This run uses the ASAP7 PDK with modified .lib files. The gates' delay, capacitance and power values were changed, so the results differ from those of the original ASAP7. The other PDK files (.lef, .gds, wire RC) are unchanged.

File: config.mk
export PLATFORM = asap7
export DESIGN_NAME = pwm_multi_ch
export DESIGN_NICKNAME = d
export VERILOG_FILES = /design/src/rtl/pwm_multi_ch.sv
export SDC_FILE = /design/constraint.sdc
export NUM_CORES = 1
export LEC_CHECK = 0
export ABC_CLOCK_PERIOD_IN_PS = 480
export BUFFER_PORTS_ARGS = -buffer_cell BUFx2_ASAP7_75t_R
export CAP_MARGIN = 20
export CORE_ASPECT_RATIO = 1.25
export CORE_MARGIN = 1
export CORE_UTILIZATION = 63
export CORNER = TC
export DETAILED_ROUTE_END_ITERATION = 7
export PLACE_DENSITY_LB_ADDON = 0.15
export SYNTH_ARGS = -nofsm -noshare
export SYNTH_HDL_FRONTEND = slang
export SYNTH_SLANG_ARGS = --single-unit
export TC_NLDM_LIB_FILES = /design/modified/asap7sc7p5t_AO_RVT_TT_nldm_211120.lib /design/modified/asap7sc7p5t_INVBUF_RVT_TT_nldm_220122.lib /design/modified/asap7sc7p5t_OA_RVT_TT_nldm_211120.lib /design/modified/asap7sc7p5t_SIMPLE_RVT_TT_nldm_211120.lib /design/modified/asap7sc7p5t_SEQ_RVT_TT_nldm_220123.lib
File: constraint.sdc
# times in ps, capacitances in fF
create_clock -name clk -period 480 [get_ports clk]
set_clock_uncertainty 10 [all_clocks]
set_input_delay 72 -clock clk [delete_from_list [all_inputs] [get_ports clk]]
set_output_delay 72 -clock clk [all_outputs]
set_load 1 [all_outputs]
File: src/rtl/pwm_multi_ch.sv
// N-channel PWM generator with a shared prescaler, shared duty counter and double-buffered duty registers.
// Optional macro PWM_CENTER_ALIGNED_EN switches the counter from sawtooth to up/down triangle.
module pwm_multi_ch #(
  parameter int CHANNELS   = 3,
  parameter int CNT_W      = 8,
  parameter int PRE_W      = 18,
  parameter int DIV_PWM    = 10416,
  parameter int DIV_SERVO  = 200000,
  parameter int SERVO_BASE = 13,
  parameter int SERVO_SPAN = 13
) (
  input  logic                                               clk,
  input  logic                                               rst_n,
  input  logic                                               ena,
  input  logic                                               mode,
  input  logic                                               duty_we,
  input  logic [((CHANNELS > 1) ? $clog2(CHANNELS) : 1)-1:0] duty_ch,
  input  logic [CNT_W-1:0]                                   duty_in,
  output logic [CHANNELS-1:0]                                pwm_out,
  output logic                                               period_tick,
  output logic                                               mode_act
);

  localparam int CH_W   = (CHANNELS > 1) ? $clog2(CHANNELS) : 1;
  localparam int THR_W  = CNT_W + $clog2(SERVO_SPAN) + 1;
  localparam int PROD_W = CNT_W + THR_W;

  localparam logic [PRE_W-1:0]  PRE_LAST_PWM   = PRE_W'(DIV_PWM - 1);
  localparam logic [PRE_W-1:0]  PRE_LAST_SERVO = PRE_W'(DIV_SERVO - 1);
  localparam logic [CNT_W-1:0]  CNT_MAX        = {CNT_W{1'b1}};
  localparam logic [THR_W-1:0]  BASE_T         = THR_W'(SERVO_BASE);
  localparam logic [PROD_W-1:0] SPAN_P         = PROD_W'(SERVO_SPAN);

  logic [PRE_W-1:0]    pre_q, pre_d;
  logic [CNT_W-1:0]    cnt_q, cnt_d;
  logic [CNT_W-1:0]    shadow_q [CHANNELS];
  logic [CNT_W-1:0]    shadow_d [CHANNELS];
  logic [CNT_W-1:0]    active_q [CHANNELS];
  logic [CNT_W-1:0]    active_d [CHANNELS];
  logic                mode_act_q, mode_act_d;
  logic [CHANNELS-1:0] pwm_q, pwm_d;
  logic                period_tick_q, period_tick_d;
  logic [THR_W-1:0]    thr [CHANNELS];
  logic [PROD_W-1:0]   prod;
  logic                tick;
  logic                wrap;

`ifdef PWM_CENTER_ALIGNED_EN
  logic dir_up_q, dir_up_d;
`endif

  // Tick on the last prescaler count of whichever divisor is in effect.
  always_comb begin
    tick  = ena && (pre_q == (mode_act_q ? PRE_LAST_SERVO : PRE_LAST_PWM));
    pre_d = pre_q;
    if (ena) begin
      pre_d = tick ? '0 : pre_q + PRE_W'(1);
    end
  end

`ifdef PWM_CENTER_ALIGNED_EN
  // Triangle counter: the period boundary is the step from 1 down to 0.
  always_comb begin
    cnt_d    = cnt_q;
    dir_up_d = dir_up_q;
    wrap     = tick && !dir_up_q && (cnt_q == CNT_W'(1));
    if (tick) begin
      if (dir_up_q) begin
        if (cnt_q == CNT_MAX) begin
          cnt_d    = cnt_q - CNT_W'(1);
          dir_up_d = 1'b0;
        end else begin
          cnt_d = cnt_q + CNT_W'(1);
        end
      end else begin
        cnt_d = cnt_q - CNT_W'(1);
        if (cnt_q == CNT_W'(1)) begin
          dir_up_d = 1'b1;
        end
      end
    end
  end
`else
  always_comb begin
    cnt_d = cnt_q;
    wrap  = tick && (cnt_q == CNT_MAX);
    if (tick) begin
      cnt_d = cnt_q + CNT_W'(1);
    end
  end
`endif

  // The transfer reads the pre-write shadow, so a write on the wrap cycle waits a period.
  always_comb begin
    for (int i = 0; i < CHANNELS; i++) begin
      shadow_d[i] = shadow_q[i];
      active_d[i] = active_q[i];
      if (duty_we && (duty_ch == CH_W'(i))) begin
        shadow_d[i] = duty_in;
      end
      if (wrap) begin
        active_d[i] = shadow_q[i];
      end
    end
    mode_act_d    = wrap ? mode : mode_act_q;
    period_tick_d = wrap;
  end

  always_comb begin
    prod  = '0;
    pwm_d = '0;
    for (int i = 0; i < CHANNELS; i++) begin
      prod = PROD_W'(active_q[i]) * SPAN_P;
      if (mode_act_q) begin
        thr[i] = BASE_T + THR_W'(prod >> CNT_W);
      end else begin
        thr[i] = THR_W'(active_q[i]);
      end
      pwm_d[i] = ena && (THR_W'(cnt_q) < thr[i]);
    end
  end

  always_ff @(posedge clk) begin
    if (rst_n) begin
      pre_q         <= '0;
      cnt_q         <= '0;
      mode_act_q    <= 1'b0;
      pwm_q         <= '0;
      period_tick_q <= 1'b0;
      for (int i = 0; i < CHANNELS; i++) begin
        shadow_q[i] <= '0;
        active_q[i] <= '0;
      end
    end else begin
      pre_q         <= pre_d;
      cnt_q         <= cnt_d;
      mode_act_q    <= mode_act_d;
      pwm_q         <= pwm_d;
      period_tick_q <= period_tick_d;
      for (int i = 0; i < CHANNELS; i++) begin
        shadow_q[i] <= shadow_d[i];
        active_q[i] <= active_d[i];
      end
    end
  end

`ifdef PWM_CENTER_ALIGNED_EN
  always_ff @(posedge clk) begin
    if (rst_n) begin
      dir_up_q <= 1'b1;
    end else begin
      dir_up_q <= dir_up_d;
    end
  end
`endif

  assign pwm_out     = pwm_q;
  assign period_tick = period_tick_q;
  assign mode_act    = mode_act_q;

endmodule

File: asap7_excerpts/config.mk
# Some lines of asap7/config.mk
# A value set with ?= is a default, which the design's own settings replace.
export DONT_USE_CELLS          = *x1p*_ASAP7* *xp*_ASAP7*
export DONT_USE_CELLS          += SDF* ICG*
export MIN_ROUTING_LAYER       ?= M2
export MIN_CLK_ROUTING_LAYER   ?= M4
export MAX_ROUTING_LAYER       ?= M7
File: asap7_excerpts/tech.lef
# Some lines of asap7/lef/asap7_tech_1x_201209.lef
LAYER M2
  TYPE ROUTING ;
  DIRECTION HORIZONTAL ;
  WIDTH 0.018 ;
  PITCH 0.045 0.036 ;
END M2
LAYER M3
  TYPE ROUTING ;
  DIRECTION VERTICAL ;
  PITCH 0.036 ;
  WIDTH 0.018 ;
END M3
LAYER M4
  TYPE ROUTING ;
  DIRECTION HORIZONTAL ;
  PITCH 0.048 ;
  WIDTH 0.024 ;
END M4
LAYER M5
  TYPE ROUTING ;
  DIRECTION VERTICAL ;
  PITCH 0.048 ;
  WIDTH 0.024 ;
END M5
LAYER M6
  TYPE ROUTING ;
  DIRECTION HORIZONTAL ;
  PITCH 0.064 ;
  WIDTH 0.032 ;
END M6
LAYER M7
  TYPE ROUTING ;
  DIRECTION VERTICAL ;
  PITCH 0.064 ;
  WIDTH 0.032 ;
  TYPE ROUTING ;
  DIRECTION VERTICAL ;
END M7
# Some lines of asap7/lef/asap7sc7p5t_28_R_1x_220121a.lef
SITE asap7sc7p5t
  CLASS CORE ;
  SIZE 0.054 BY 0.270 ;
END asap7sc7p5t
File: asap7_excerpts/setRC.tcl
# Some lines of asap7/setRC.tcl
# Resistance in kohm and capacitance in fF, per um of wire. Final timing uses extracted values instead.
set_layer_rc -layer M2 -resistance 4.62311E-02 -capacitance 1.84542E-01
set_layer_rc -layer M3 -resistance 3.63251E-02 -capacitance 1.53955E-01
set_layer_rc -layer M4 -resistance 2.03083E-02 -capacitance 1.89434E-01
set_layer_rc -layer M5 -resistance 1.93005E-02 -capacitance 1.71593E-01
set_layer_rc -layer M6 -resistance 1.18619E-02 -capacitance 1.76146E-01
set_layer_rc -layer M7 -resistance 1.25311E-02 -capacitance 1.47030E-01
set_wire_rc -signal -resistance 3.23151E-02 -capacitance 1.73323E-01
set_wire_rc -clock -resistance 5.13971E-02 -capacitance 1.44549E-01
File: asap7_excerpts/modified/cells.lib
/* modified .lib: these are not the original PDK's values */
/* An excerpt, not the whole library; the values are the modified ones that the flow read. Cells:
   for some kinds of gate, the type with the most total area after synthesis (run 1). Some cells of
   the worst setup path after synthesis (run 1) are included. Some of that path's arcs have their
   delay table, with only the index points near the path's slews and loads. Of an arc's conditions,
   only those that set its delay on the path are kept. The other tables are samples, cut to their
   first index points. Units and nominal conditions, the same in each file, are given once.
   Everything else is left out. */
/* /design/modified/asap7sc7p5t_AO_RVT_TT_nldm_211120.lib (modified) */
library (asap7sc7p5t_AO_RVT_TT_nldm_211120) {
  delay_model : table_lookup;
  capacitive_load_unit (1,ff);
  leakage_power_unit : "1pW";
  time_unit : "1ps";
  voltage_unit : "1V";
  nom_voltage : 0.7;
  lu_table_template (delay_template_7x7_x1) {
    variable_1 : input_net_transition;
    variable_2 : total_output_net_capacitance;
  }
  cell (AO21x1_ASAP7_75t_R) {
    area : 0.08748;
    leakage_power () {
      value : 151.666;
    }
    pin (Y) {
      direction : output;
      function : "(A1 * A2) + (B)";
      timing () {
        related_pin : "A1";
        timing_sense : positive_unate;
        timing_type : combinational;
        cell_rise (delay_template_7x7_x1) {
          index_1 ("5, 10");
          index_2 ("0.72, 1.44");
          values ( \
            "12.9579, 15.5013", \
            "13.819, 16.361" \
          );
        }
      }
    }
    pin (A1) {
      direction : input;
      capacitance : 0.528224;
      rise_capacitance : 0.528224;
      fall_capacitance : 0.520105;
    }
    pin (A2) {
      direction : input;
      capacitance : 0.541519;
      rise_capacitance : 0.541519;
      fall_capacitance : 0.541129;
    }
    pin (B) {
      direction : input;
      capacitance : 0.5422;
      rise_capacitance : 0.536284;
      fall_capacitance : 0.5422;
    }
  }
}
/* /design/modified/asap7sc7p5t_INVBUF_RVT_TT_nldm_220122.lib (modified) */
library (asap7sc7p5t_INVBUF_RVT_TT_nldm_211120) {
  lu_table_template (delay_template_7x7_x1) {
    variable_1 : input_net_transition;
    variable_2 : total_output_net_capacitance;
  }
  cell (BUFx2_ASAP7_75t_R) {
    area : 0.0729;
    leakage_power () {
      value : 215.553;
    }
    pin (Y) {
      direction : output;
      function : "A";
      timing () {
        related_pin : "A";
        timing_sense : positive_unate;
        timing_type : combinational;
        cell_rise (delay_template_7x7_x1) {
          index_1 ("5, 10, 20");
          index_2 ("1.44, 2.88");
          values ( \
            "18.3388, 21.9293", \
            "20.2639, 23.7789", \
            "23.7622, 27.3011" \
          );
        }
      }
    }
    pin (A) {
      direction : input;
      capacitance : 0.544965;
      rise_capacitance : 0.544965;
      fall_capacitance : 0.544915;
    }
  }
  cell (INVx1_ASAP7_75t_R) {
    area : 0.04374;
    leakage_power () {
      value : 77.2498;
    }
    pin (Y) {
      direction : output;
      function : "!A";
      timing () {
        related_pin : "A";
        timing_sense : negative_unate;
        timing_type : combinational;
        cell_fall (delay_template_7x7_x1) {
          index_1 ("5, 10, 20");
          index_2 ("1.44, 2.88");
          values ( \
            "8.31226, 12.9473", \
            "10.058, 14.6884", \
            "13.2406, 18.2177" \
          );
        }
      }
    }
    pin (A) {
      direction : input;
      capacitance : 0.812106;
      rise_capacitance : 0.812106;
      fall_capacitance : 0.811738;
    }
  }
}
/* /design/modified/asap7sc7p5t_OA_RVT_TT_nldm_211120.lib (modified) */
library (asap7sc7p5t_OA_RVT_TT_nldm_211120) {
  lu_table_template (delay_template_7x7_x1) {
    variable_1 : input_net_transition;
    variable_2 : total_output_net_capacitance;
  }
  power_lut_template (power_template_7x7_x1) {
    variable_1 : input_transition_time;
    variable_2 : total_output_net_capacitance;
  }
  cell (OA211x2_ASAP7_75t_R) {
    area : 0.11664;
    leakage_power () {
      value : 190.135;
    }
    pin (Y) {
      direction : output;
      function : "(A1 * B * C) + (A2 * B * C)";
      timing () {
        related_pin : "A1";
        timing_sense : positive_unate;
        timing_type : combinational;
        cell_rise (delay_template_7x7_x1) {
          index_1 ("5, 10");
          index_2 ("1.44, 2.88");
          values ( \
            "22.4023, 25.9675", \
            "23.6022, 27.1719" \
          );
        }
      }
      internal_power () {
        related_pin : "C";
        when : "(!A1 * A2 * B)";
        rise_power (power_template_7x7_x1) {
          index_1 ("5, 10");
          index_2 ("1.44, 2.88");
          values ( \
            "0.138663, 0.143217", \
            "0.13721, 0.141868" \
          );
        }
      }
    }
    pin (A1) {
      direction : input;
      capacitance : 0.63452;
      rise_capacitance : 0.62806;
      fall_capacitance : 0.63452;
    }
    pin (A2) {
      direction : input;
      capacitance : 0.67198;
      rise_capacitance : 0.671646;
      fall_capacitance : 0.67198;
    }
    pin (B) {
      direction : input;
      capacitance : 0.511956;
      rise_capacitance : 0.511956;
      fall_capacitance : 0.503814;
    }
    pin (C) {
      direction : input;
      capacitance : 0.52579;
      rise_capacitance : 0.52579;
      fall_capacitance : 0.514613;
    }
  }
}
/* /design/modified/asap7sc7p5t_SIMPLE_RVT_TT_nldm_211120.lib (modified) */
library (asap7sc7p5t_SIMPLE_RVT_TT_nldm_211120) {
  lu_table_template (delay_template_7x7_x1) {
    variable_1 : input_net_transition;
    variable_2 : total_output_net_capacitance;
  }
  power_lut_template (power_template_7x7_x1) {
    variable_1 : input_transition_time;
    variable_2 : total_output_net_capacitance;
  }
  cell (AND2x2_ASAP7_75t_R) {
    area : 0.08748;
    leakage_power () {
      value : 206.705;
    }
    pin (Y) {
      direction : output;
      function : "(A * B)";
      timing () {
        related_pin : "B";
        timing_sense : positive_unate;
        timing_type : combinational;
        cell_rise (delay_template_7x7_x1) {
          index_1 ("5, 10");
          index_2 ("1.44, 2.88");
          values ( \
            "21.7139, 25.7597", \
            "23.567, 27.6051" \
          );
        }
      }
    }
    pin (A) {
      direction : input;
      capacitance : 0.468826;
      rise_capacitance : 0.468826;
      fall_capacitance : 0.456;
    }
    pin (B) {
      direction : input;
      capacitance : 0.510532;
      rise_capacitance : 0.510244;
      fall_capacitance : 0.510532;
    }
  }
  cell (MAJx2_ASAP7_75t_R) {
    area : 0.13122;
    leakage_power () {
      value : 344.122;
    }
    pin (Y) {
      direction : output;
      function : "(A * B) + (A * C) + (B * C)";
      timing () {
        related_pin : "A";
        timing_sense : positive_unate;
        timing_type : combinational;
        cell_rise (delay_template_7x7_x1) {
          index_1 ("5, 10, 20");
          index_2 ("1.44, 2.88");
          values ( \
            "23.7691, 27.9868", \
            "25.3871, 29.5964", \
            "28.935, 33.1279" \
          );
        }
      }
    }
    pin (A) {
      direction : input;
      capacitance : 0.717142;
      rise_capacitance : 0.716705;
      fall_capacitance : 0.717142;
    }
    pin (B) {
      direction : input;
      capacitance : 1.35325;
      rise_capacitance : 1.34252;
      fall_capacitance : 1.35325;
    }
    pin (C) {
      direction : input;
      capacitance : 1.15081;
      rise_capacitance : 1.15081;
      fall_capacitance : 1.14981;
    }
  }
  cell (NAND2x1_ASAP7_75t_R) {
    area : 0.08748;
    leakage_power () {
      value : 174.26;
    }
    pin (Y) {
      direction : output;
      function : "(!A) + (!B)";
      timing () {
        related_pin : "A";
        timing_sense : negative_unate;
        timing_type : combinational;
        cell_rise (delay_template_7x7_x1) {
          index_1 ("5, 10");
          index_2 ("0.72, 1.44, 2.88");
          values ( \
            "10.6884, 13.7415, 19.6965", \
            "12.4553, 15.6086, 21.5437" \
          );
        }
      }
      internal_power () {
        related_pin : "B";
        rise_power (power_template_7x7_x1) {
          index_1 ("5, 10, 20");
          index_2 ("0.72, 1.44");
          values ( \
            "0.178383, 0.185479", \
            "0.171366, 0.176925", \
            "0.164423, 0.168653" \
          );
        }
      }
    }
    pin (A) {
      direction : input;
      capacitance : 1.35655;
      rise_capacitance : 1.35655;
      fall_capacitance : 1.30694;
    }
    pin (B) {
      direction : input;
      capacitance : 1.35675;
      rise_capacitance : 1.35471;
      fall_capacitance : 1.35675;
    }
  }
  cell (NOR2x1_ASAP7_75t_R) {
    area : 0.08748;
    leakage_power () {
      value : 119.812;
    }
    pin (Y) {
      direction : output;
      function : "(!A * !B)";
      timing () {
        related_pin : "A";
        timing_sense : negative_unate;
        timing_type : combinational;
        cell_rise (delay_template_7x7_x1) {
          index_1 ("5, 10, 20");
          index_2 ("0.72, 1.44");
          values ( \
            "6.83716, 8.90402", \
            "7.94484, 10.028", \
            "9.70351, 12.0216" \
          );
        }
      }
    }
    pin (A) {
      direction : input;
      capacitance : 1.06144;
      rise_capacitance : 1.02157;
      fall_capacitance : 1.06144;
    }
    pin (B) {
      direction : input;
      capacitance : 1.07821;
      rise_capacitance : 1.07821;
      fall_capacitance : 1.07559;
    }
  }
  cell (OR3x1_ASAP7_75t_R) {
    area : 0.08748;
    leakage_power () {
      value : 99.7744;
    }
    pin (Y) {
      direction : output;
      function : "(A) + (B) + (C)";
      timing () {
        related_pin : "C";
        timing_sense : positive_unate;
        timing_type : combinational;
        cell_fall (delay_template_7x7_x1) {
          index_1 ("20, 40");
          index_2 ("0.72, 1.44, 2.88, 5.76, 11.52");
          values ( \
            "23.6835, 26.4133, 30.9167, 38.7417, 53.2844", \
            "26.4863, 29.243, 33.7776, 41.5805, 56.1533" \
          );
        }
      }
    }
    pin (A) {
      direction : input;
      capacitance : 0.561934;
      rise_capacitance : 0.561934;
      fall_capacitance : 0.559941;
    }
    pin (B) {
      direction : input;
      capacitance : 0.525409;
      rise_capacitance : 0.514656;
      fall_capacitance : 0.525409;
    }
    pin (C) {
      direction : input;
      capacitance : 0.525681;
      rise_capacitance : 0.513924;
      fall_capacitance : 0.525681;
    }
  }
  cell (OR4x1_ASAP7_75t_R) {
    area : 0.10206;
    pin (Y) {
      direction : output;
      function : "(A) + (B) + (C) + (D)";
      timing () {
        related_pin : "D";
        timing_sense : positive_unate;
        timing_type : combinational;
        cell_fall (delay_template_7x7_x1) {
          index_1 ("5, 10, 20, 40");
          index_2 ("1.44, 2.88, 5.76");
          values ( \
            "30.966, 35.9812, 44.3781", \
            "31.7245, 36.7389, 45.1387", \
            "33.1574, 38.1712, 46.5657", \
            "35.7416, 40.7301, 49.1219" \
          );
        }
      }
    }
    pin (A) {
      direction : input;
      capacitance : 0.566366;
      rise_capacitance : 0.566366;
      fall_capacitance : 0.562873;
    }
    pin (B) {
      direction : input;
      capacitance : 0.524262;
      rise_capacitance : 0.51402;
      fall_capacitance : 0.524262;
    }
    pin (C) {
      direction : input;
      capacitance : 0.520388;
      rise_capacitance : 0.510178;
      fall_capacitance : 0.520388;
    }
    pin (D) {
      direction : input;
      capacitance : 0.53887;
      rise_capacitance : 0.527052;
      fall_capacitance : 0.53887;
    }
  }
  cell (XNOR2x2_ASAP7_75t_R) {
    area : 0.16038;
    leakage_power () {
      value : 286.21;
    }
    pin (Y) {
      direction : output;
      function : "(A * B) + (!A * !B)";
    }
    pin (A) {
      direction : input;
      capacitance : 1.01156;
      rise_capacitance : 1.00713;
      fall_capacitance : 1.01156;
    }
    pin (B) {
      direction : input;
      capacitance : 0.977962;
      rise_capacitance : 0.977962;
      fall_capacitance : 0.869201;
    }
  }
  cell (XOR2x2_ASAP7_75t_R) {
    area : 0.16038;
    pin (Y) {
      direction : output;
      function : "(A * !B) + (!A * B)";
      timing () {
        related_pin : "B";
        timing_sense : negative_unate;
        timing_type : combinational;
        when : "A";
        cell_rise (delay_template_7x7_x1) {
          index_1 ("5, 10, 20, 40");
          index_2 ("1.44, 2.88, 5.76");
          values ( \
            "30.2571, 33.7821, 39.8412", \
            "31.8757, 35.4009, 41.4365", \
            "35.0976, 38.6224, 44.676", \
            "40.5626, 44.1486, 50.1982" \
          );
        }
      }
    }
    pin (A) {
      direction : input;
      capacitance : 0.95767;
      rise_capacitance : 0.872713;
      fall_capacitance : 0.95767;
    }
    pin (B) {
      direction : input;
      capacitance : 1.01091;
      rise_capacitance : 1.01091;
      fall_capacitance : 1.00291;
    }
  }
}
/* /design/modified/asap7sc7p5t_SEQ_RVT_TT_nldm_220123.lib (modified) */
library (asap7sc7p5t_SEQ_RVT_TT_nldm_220123) {
  lu_table_template (delay_template_7x7) {
    variable_1 : input_net_transition;
    variable_2 : total_output_net_capacitance;
  }
  power_lut_template (passive_power_template_7x1) {
    variable_1 : input_transition_time;
  }
  cell (DFFHQNx1_ASAP7_75t_R) {
    area : 0.2916;
    leakage_power () {
      value : 429.608;
    }
    pin (QN) {
      direction : output;
      function : "IQN";
      timing () {
        related_pin : "CLK";
        timing_sense : non_unate;
        timing_type : rising_edge;
        cell_rise (delay_template_7x7) {
          index_1 ("5, 10, 20");
          index_2 ("0.72, 1.44, 2.88");
          values ( \
            "39.3839, 43.4771, 50.1437", \
            "40.8335, 44.9313, 51.5994", \
            "43.5705, 47.6695, 54.3367" \
          );
        }
      }
    }
    pin (CLK) {
      direction : input;
      capacitance : 0.693115;
      rise_capacitance : 0.692722;
      fall_capacitance : 0.693115;
      internal_power () {
        when : "(!D * !QN)";
        fall_power (passive_power_template_7x1) {
          index_1 ("5, 10, 20");
          values ( \
            "0.447593, 0.444916, 0.440315" \
          );
        }
      }
    }
    pin (D) {
      direction : input;
      capacitance : 0.81588;
      rise_capacitance : 0.81588;
      fall_capacitance : 0.811331;
    }
    ff (IQN,IQNN) {
      clocked_on : "CLK";
      next_state : "!D";
    }
  }
}
(results with the modified .lib)
Word level (Yosys, flattened, before mapping). Memory sizes are Yosys's and may differ from the RTL's. Cells that the tools add are included.

Output and inout bits: 5. Memories kept: 2. Bits in writable memories: 48. Logic and storage cells: 57. Bits in registers: 31. Input port bits: 15.

Memories: active_q (words 3, width 8, rd ports 3, clocked after Yosys merged registers in 0, write ports 3, RTL line 38) `logic [CNT_W-1:0] active_q [CHANNELS];`; shadow_q (words 3, width 8, rd ports 3, clocked after Yosys merged registers in 0, write ports 3, RTL line 36) `logic [CNT_W-1:0] shadow_q [CHANNELS];`.

Multiplexer cells: 20. Bitwise logic cells: 6. $mul: 3. Eq/ne operators: 4. Reduce and logical (&&, ||, !) cells: 9. Add/sub/neg operators: 5. Order comparisons: 3.

Operator list (number): $mux W8 (15); $lt A8 B13 Y1 (3); $mul A8 B4 Y12 const B (3); $mux W18 (2); $add A18 B1 Y18 const B (1); $eq A18 B18 Y1 (1); $add A4 B4 Y5 const A (3); $add A8 B1 Y8 const B (1); $eq A8 B8 Y1 const B (1); $logic_and A1 B1 Y1 (8); $or A1 B1 Y1 (6); $mux W1 (3); $eq A2 B1 Y1 const B (1); $eq A2 B2 Y1 const B (1); $logic_not A2 Y1 (1).

Longest topological paths before layout. Gate-level depths: netlist (run 1).

Depth after elaboration: 6. Mapped depth: 13.

Worst setup path after synthesis (run 1). OpenSTA, ideal clock, no wires.

Kind: input to register. Start: input ena. End: register pre_q[17]. Arrival time: 382.1 ps. Stages: 11. Path buffers: 0. Path slack: 71.0 ps. Data required time: 453.1 ps. Cell sequence: INVx1 > OR3x1 > OR3x1 > OR4x1 > OR3x1 > OR2x2 > OR4x1 > OR2x2 > OR4x1 > XOR2x2 > AND2x2.

Longest elaborated chain between the ends: 2.

Ends and longest elaborated chain: start: declaration (RTL line 14) `input logic ena,`; $logic_and A1 B1 Y1 (RTL line 54) `tick = ena && (pre_q == (mode_act_q ? PRE_LAST_SERVO : PRE_LAST_PWM));`; $mux W18 (RTL line 57) `pre_d = tick ? '0 : pre_q + PRE_W'(1);`; end signal: assignment (RTL line 135) `pre_q <= pre_d;`; end: declaration (RTL line 34) `logic [PRE_W-1:0] pre_q, pre_d;`.

Parallel ways exist; a longest one is shown, timed or not. A chain may end at the register's enable or synchronous reset.

The excerpt's cells in the synthesized netlist (run 1).
Cells by type: DFFHQNx1 (number 79, area 23.036 sq um); NAND2x1 (number 61, area 5.336 sq um); OA211x2 (number 40, area 4.666 sq um); XNOR2x2 (number 22, area 3.528 sq um); AO21x1 (number 36, area 3.149 sq um); AND2x2 (number 32, area 2.799 sq um); OR3x1 (number 28, area 2.449 sq um); BUFx2 (number 27, area 1.968 sq um); INVx1 (number 44, area 1.925 sq um); NOR2x1 (number 22, area 1.925 sq um); OR4x1 (number 17, area 1.735 sq um); XOR2x2 (number 8, area 1.283 sq um); MAJx2 (number 9, area 1.181 sq um); other types (44) (number 273, area 34.073 sq um); total (number 698, area 89.055 sq um).

Cell delays on the worst setup path before layout (run 1). OpenSTA, ideal clock, no wires.

Kind: input to register. Input arrival: 72.0 ps.

Arcs: INVx1 (pins A -> Y, edges rise -> fall, slew at the input 0.0 ps, load 1.99 fF, cell delay 8.3 ps, arrival at the output 80.3 ps); OR3x1 (pins A -> Y, edges fall -> fall, slew at the input 14.3 ps, load 3.29 fF, cell delay 29.7 ps, arrival at the output 110.0 ps); OR3x1 (pins C -> Y, edges fall -> fall, slew at the input 22.0 ps, load 3.96 fF, cell delay 34.1 ps, arrival at the output 144.1 ps); OR4x1 (pins D -> Y, edges fall -> fall, slew at the input 25.3 ps, load 2.90 fF, cell delay 38.9 ps, arrival at the output 183.0 ps); OR3x1 (pins C -> Y, edges fall -> fall, slew at the input 22.1 ps, load 2.38 fF, cell delay 29.6 ps, arrival at the output 212.7 ps); OR2x2 (pins B -> Y, edges fall -> fall, slew at the input 17.6 ps, load 3.70 fF, cell delay 24.0 ps, arrival at the output 236.7 ps); OR4x1 (pins D -> Y, edges fall -> fall, slew at the input 14.4 ps, load 2.38 fF, cell delay 35.6 ps, arrival at the output 272.3 ps); OR2x2 (pins B -> Y, edges fall -> fall, slew at the input 19.4 ps, load 3.83 fF, cell delay 24.6 ps, arrival at the output 296.9 ps); OR4x1 (pins D -> Y, edges fall -> fall, slew at the input 14.7 ps, load 1.53 fF, cell delay 32.7 ps, arrival at the output 329.6 ps); XOR2x2 (pins B -> Y, edges fall -> rise, slew at the input 15.2 ps, load 0.51 fF, cell delay 31.3 ps, arrival at the output 360.9 ps); AND2x2 (pins B -> Y, edges rise -> rise, slew at the input 8.2 ps, load 0.82 fF, cell delay 21.1 ps, arrival at the output 382.1 ps).

Arrival time: 382.1 ps. Data required time: 453.1 ps. Path slack: 71.0 ps.

(results with the modified .lib)
==> results of run 1 <==
==> power groups by stage <==
stage          registers (uW)  logic, uW  clock network [uW]
2_1_floorplan             165       15.1                   0
3_3_place_gp              166       18.8                   0
3_5_place_dp              166       18.9                   0
4_1_cts                   159       19.0                 136
5_1_grt                   159       20.0                 141
6_report                  159       19.0                 135
==> layout by cell type, fill, tap and decap left out, types with 3 or more instances in the layout <==
master / n
AND2x2: 32
AND3x1: 31
AND4x1: 14
AO21x1: 36
AO221x1: 4
AO221x2: 3
AO22x1: 6
AO31x2: 3
AO32x1: 5
AOI211x1: 9
AOI21x1: 12
AOI221x1: 5
AOI22x1: 4
BUFx2: 19
BUFx3: 29
BUFx4: 9
DFFHQNx1: 79
INVx1: 44
INVx2: 6
INVx5: 4
MAJx2: 9
NAND2x1: 61
NAND3x1: 6
NOR2x1: 22
OA211x2: 40
OA21x2: 37
OA31x2: 5
OAI21x1: 21
OAI22x1: 27
OR2x2: 14
OR3x1: 28
OR4x1: 17
OR5x1: 7
XNOR2x2: 22
XOR2x2: 8
==> final cells by class <==
type	instances	area share (%)
Clock inverter	6	0.890
Clock buffer	10	1.13
Tap cell	96	3.05
Inverter	51	2.61
Timing Repair Buffer	48	4.28
Sequential cell	79	25.1
Multi-Input combinational cell	508	62.9
==> synthesized netlist by cell type (all sizes together), types with 2 or more instances <==
master / number
OAI21: 21
AO22: 7
OR2: 15
AND3: 32
OR3: 28
DFFHQN: 79
XNOR2: 22
NOR2: 22
INV: 51
AOI21: 12
OA21: 37
NAND3: 6
OA211: 40
OR5: 7
AO32: 5
AND5: 2
OR4: 18
MAJ: 10
NAND2: 61
XOR2: 9
AO31: 3
OA221: 2
OAI22: 27
AOI22: 4
AND4: 15
AOI221: 5
AO21: 36
BUF: 60
OA22: 2
OA31: 5
AND2: 33
NOR3: 2
AO221: 7
AOI211: 9
==> routing by layer <==
layer | GRT usage (%) | vias up | share of wire, %
M4 | 1.71 | 15 | 7.1
M7 | 0 | - | 0
M5 | 1.67 | 0 | 0.95
M6 | 0 | 0 | 0
M3 | 22.5 | 268 | 53
M1 | - | 2525 | -
M2 | 22.8 | 3452 | 39
==> worst max-delay path: cells and delay by family (launching register included) <==
kind | cells | cell delay [ps]
AO/OA/AOI/OAI | 3 | 64
flip-flops | 1 | 75
AND/OR/NAND/NOR | 6 | 189
buffers and inverters | 1 | 56
XOR/XNOR | 1 | 46
==> through the flow <==
step	utilization, %	cells	total power, uW
finish	66.8	798	313
global route	66.8	798	319
CTS	66.8	798	314
detailed placement	65.5	782	184
global placement	65.5	782	184
floorplan	-	698	180
==> cells by family after synthesis <==
family | Yosys count | synth area share [%]
AO/OA/AOI/OAI | 226 | 31.9
adder cells (fa/ha/maj) | 10 | 1.49
AND/OR/NAND/NOR | 241 | 25.8
XOR/XNOR | 31 | 5.60
flip-flops | 79 | 25.9
buffers and inverters | 111 | 9.35
==> state kept, by name, summed over array words and instances (netlist names) <==
name / flops
mode_act: 1
shadow_q: 24
pre_q: 18
pwm_out: 3
cnt_q: 8
active_q: 24
period_tick: 1
==> worst max-delay path by stage <==
stage	depth (start not counted)	slack, ps	start	endpoint
after CTS	11	32	active_q[0][11]	pwm_out[1]
after global placement	12	36	ena	pre_q[17]
final	11	27	active_q[0][11]	pwm_out[1]
after global routing	11	14	active_q[0][11]	pwm_out[1]
after floorplan	11	71	ena	pre_q[17]
after detailed placement	12	30	ena	pre_q[17]
==> flow_metrics.py, run 1 <==
metrics = {
    "placed_design": {
        "place_congestion": 0.585,
        "hpwl_um": 1200,
        "place_area_um2": 89.8,
        "numPortBuffers": 19,
        "dp_slack_ps": 29.8,
    },
    "timing": {
        "period_minus_slack_ps": 453,
        "setup_violations": 0,
        "min_period_over_period_pct": 94.3,
        "tightestPinTransition_ps": 135,
        "max_slew_margin_pct": 57.7,
        "timing.hold.ws_ps": 2.92,
        "rsz0062_at_grt": "false",
        "tns_ps": 0,
        "finalHoldViolCount": 0,
        "timing.final.ws_setup_ps": 27.3,
        "slew_violations": 0,
        "fmax_mhz": 2210,
    },
    "synth": {
        "yosysUniqueCellTypes": 57,
        "avgSynthCellArea_um2": 0.128,
        "synth_nets": 713,
        "ys.flop_type": "DFFHQNx1",
        "async_reset_ff_share_pct": 0,
        "synth_largest_area_cell": "DFFHQNx1",
        "synthesis.area_um2": 89.1,
        "ys_ff_latch": 79,
        "yosys-top-cells-area": "DFFHQNx1 (26%), NAND2x1 (6.0%), OA211x2 (5.2%)",
        "yosys_warnings": 3,
        "synth_top_area_share_pct": 25.9,
        "ys_seq_area_share_pct": 25.9,
        "syn_inst": 698,
    },
    "worst_hold_path": {
        "min_to": "period_tick",
        "hold_depth": 2,
        "hp-class": "in2reg",
        "hp-start": "rst_n",
    },
    "critical_path": {
        "path_class": "reg2reg",
        "max_stage_delay_ps": 75,
        "critPathCaptureType": "register",
        "timing.rr.start": "active_q[0][11]",
        "critPathSlowestCell": "DFFHQNx1",
        "path_max_fanout": 12,
        "crit-reg2reg-capture": "pwm_out[1]",
        "crit_chain": "INVx1, AND2x2, AO21x1, OR5x1, NAND2x1, XNOR2x2, NAND3x1, AND3x1, AND2x2, OA31x2, OA211x2",
        "cp_data_arrival_time_ps": 506,
        "crit_top_cell": "AND2x2",
        "reg2regPathDepth": 11,
        "cp-start-kind": "register",
        "cp.required_ps": 533,
        "ff2ff_setup_slack_ps": 27,
    },
    "drt": {
        "drt-m2-wl_um": 615,
        "via_per_inst": 7.84,
        "first_pass_iters": 4,
        "vias": 6260,
        "wl_m3_um": 841,
        "m4WireLength_um": 113,
        "wirelength_um": 1590,
        "drtIter0Drc": 206,
        "wl_per_cell_um": 1.99,
        "drtAntennaViolNets": 0,
        "drc_errors": 0,
    },
    "clocking": {
        "clk_pin_slew_ps": 38,
        "cts_setup_buffers": 0,
        "cts_hold_buf": 0,
        "clockBufferDepth": 2,
        "cts_buffers": 9,
        "ctsResizeCount": 0,
        "cts-htree-levels": 3,
        "tritoncts": "built",
        "clock_latency_ps": 73,
        "clockRootBuffer": "BUFx4",
        "clock_sinks": 79,
    },
    "power": {
        "p_leak_uw": 0.137,
        "p_switching_uw": 116,
        "pwr-share-comb_pct": 6.1,
        "vdd_drop_max_v": 0.00191,
        "pwr-share-clk_pct": 43.2,
        "swShare_pct": 37.2,
        "p_int_uw": 196,
        "pwr-share-seq_pct": 50.7,
        "pwr_density_cell_mw_per_mm2": 3410,
    },
    "floorplan": {
        "core-area_um2": 137,
        "placementRows": 48,
        "io-pin-count": 20,
        "die_height_um": 15.3,
        "start_util_pct": 64.9,
        "die_w_um": 12.6,
        "die_area_um2": 193,
    },
    "layout": {
        "diodes": 0,
        "design_area_um2": 91.7,
        "fillers": 754,
        "seqCellArea_um2": 23.0,
        "syn_to_final_growth_pct": 2.96,
        "multi_input_area_um2": 57.7,
        "drive_gt1_share_pct": 37.2,
        "fin_nets": 712,
    },
    "run": {
        "maxCapViolations": 0,
    },
    "global_routing": {
        "grt_max_degree": 34,
        "grt_pass1_vias": 5820,
        "grt_overflow": 0,
        "track_usage_pct": 10.1,
        "grt_pass1_wl_um": 2640,
    },
    "run_status": {
        "status": "complete, no violations",
    },
}
No activity file was read; power rests on OpenSTA's default activity.
==> run 2: changes to the inputs <==
==> constraint.sdc (replaced) <==
# times in ps, capacitances in fF
create_clock -name clk -period 480 [get_ports clk]
set_clock_uncertainty 10 [all_clocks]
set_input_delay 48 -clock clk [delete_from_list [all_inputs] [get_ports clk]]
set_output_delay 48 -clock clk [all_outputs]
set_load 1 [all_outputs]
(results with the modified .lib)
==> run 2 against run 1 <==
Die area stayed put. Largest cell class unchanged. Final area is 0.52% higher. Setup slack worse by 1.4 ps. Largest power group unchanged. Global-route usage is 0.28 points higher. Highest routed layer unchanged. Hold slack better by 2.5 ps. Critical path type unchanged. Non-clock buffer count is 10 higher. Register-to-register slack hardly changed. Routed wire length is 1.9% higher.
==> flow_metrics.py, run 2 (synthesis gave the netlist of run 1 again) <==
metrics = {
    "clocking": {
        "cts-htree-levels": 3,
        "clock_sinks": 79,
        "cts_hold_buf": 11,
        "cts_setup_buffers": 0,
        "tritoncts": "built",
        "clockBufferDepth": 2,
        "ctsResizeCount": 0,
        "clk_pin_slew_ps": 36,
        "clock_latency_ps": 76,
        "clockRootBuffer": "BUFx4",
        "cts_buffers": 9,
    },
    "floorplan": {
        "io-pin-count": 20,
        "die_height_um": 15.3,
        "die_w_um": 12.6,
        "start_util_pct": 64.9,
        "placementRows": 48,
        "die_area_um2": 193,
        "core-area_um2": 137,
    },
    "layout": {
        "fillers": 736,
        "fin_nets": 722,
        "syn_to_final_growth_pct": 3.50,
        "reg_top3": "active_q: 24 flops, shadow_q: 24 flops, pre_q: 18 flops",
        "design_area_um2": 92.2,
        "diodes": 0,
        "drive_gt1_share_pct": 38.1,
        "final_cell_mix": "DFFHQNx1 (79), NAND2x1 (61), INVx1 (44)",
        "final_util_pct": 67.2,
        "layout_commonest_cell": "DFFHQNx1",
    },
    "timing": {
        "slew_violations": 0,
        "period_minus_slack_ps": 454,
        "tightestPinTransition_ps": 141,
        "max_slew_margin_pct": 55.9,
        "rsz0062_at_grt": "false",
        "min_period_over_period_pct": 94.6,
        "tns_ps": 0,
        "fmax_mhz": 2200,
        "setup_violations": 0,
        "finalHoldViolCount": 0,
    },
    "critical_path": {
        "cp_data_arrival_time_ps": 506,
        "max_stage_delay_ps": 74,
        "cp.required_ps": 532,
        "path_class": "reg2reg",
        "crit_family": "simple AND/OR/NAND/NOR gates",
        "path_max_fanout": 12,
        "crit_chain": "INVx1, AND2x2, AO21x1, OR5x1, NAND2x1, XNOR2x2, AOI211x1, OA31x2, AND2x2, OA31x2, OA211x2",
        "critPathSlowestCell": "DFFHQNx1",
        "path_buf_inv": 1,
        "critPathCaptureType": "register",
        "cp-start-kind": "register",
    },
    "drt": {
        "wirelength_um": 1620,
        "drtIter0Drc": 148,
        "drc_errors": 0,
        "wl_per_cell_um": 2.00,
        "via_per_inst": 7.87,
        "vias": 6356,
        "first_pass_iters": 4,
        "drtAntennaViolNets": 0,
    },
    "global_routing": {
        "grt_pass1_wl_um": 2700,
        "track_usage_pct": 10.4,
        "grt_overflow": 0,
        "grt_max_degree": 34,
        "grt_pass1_vias": 5860,
    },
    "power": {
        "p_leak_uw": 0.137,
        "vdd_drop_max_v": 0.00194,
        "pwr_density_cell_mw_per_mm2": 3380,
    },
    "placed_design": {
        "numPortBuffers": 19,
        "place_area_um2": 89.8,
        "hpwl_um": 1210,
        "place_congestion": 0.572,
    },
    "run_status": {
        "status": "complete, no violations",
    },
    "worst_hold_path": {
        "hp-class": "in2reg",
    },
    "run": {
        "maxCapViolations": 0,
    },
}
[run 2: worst register-to-register path, stage delays in order, from the launching register on]
cell      delay [ps]
DFFHQNx1          74
INVx1             56
AND2x2            47
AO21x1            20
OR5x1             32
NAND2x1           27
XNOR2x2           46
AOI211x1          25
OA31x2            35
AND2x2            26
OA31x2            22
OA211x2           22
[run 2: area by class of cell]
| class | instances | area, um^2 | share of cell area [%] |
|---|---|---|---|
| flip-flops and latches | 79 | 23.0 | 25.0 |
| clock buffers | 10 | 1.04 | 1.12 |
| well taps | 96 | 2.80 | 3.04 |
| repair buffers | 58 | 4.64 | 5.03 |
| inverters | 51 | 2.39 | 2.59 |
| clock inverters | 6 | 0.583 | 0.633 |
| multi-input cells | 508 | 57.7 | 62.6 |
[run 2: worst paths after layout]
path	startpoint	to	slack (ps)	cells past startpoint
max	active_q[0][11]	pwm_out[1]	26	11
min	mode	mode_act	5	4
max reg2reg	active_q[0][11]	pwm_out[1]	26	11
min reg2reg	shadow_q[0][8]	active_q[0][8]	35	1
[run 2: report_power, final]
part,internal [uW],total [uW],switching [uW]
sequential,154,159,4.49
clock,34.8,133,97.8
combinational,7.91,20.5,12.4
total,197,312,115
[run 2: metal layers]
layer | vias up | track usage [%] | routed length, um
M4 | 17 | 1.77 | 112
M2 | 3507 | 23.3 | 619
M6 | 0 | 0 | 0
M7 | - | 0 | 0
M5 | 0 | 1.78 | 16
M3 | 287 | 23.2 | 866
M1 | 2545 | - | -
[run 2: stage by stage]
stage / hold WS, ps / total power [uW] / instances / worst slack, ps
finish: 5.41 / 312 / 808 / 25.9
detailed placement: 39.1 / 185 / 781 / 32.8
floorplan: 35.2 / 180 / 698 / 73.5
global route: 4.68 / 320 / 808 / 11.7
global placement: 38.8 / 185 / 781 / 40.5
CTS: 4.64 / 313 / 808 / 28.4
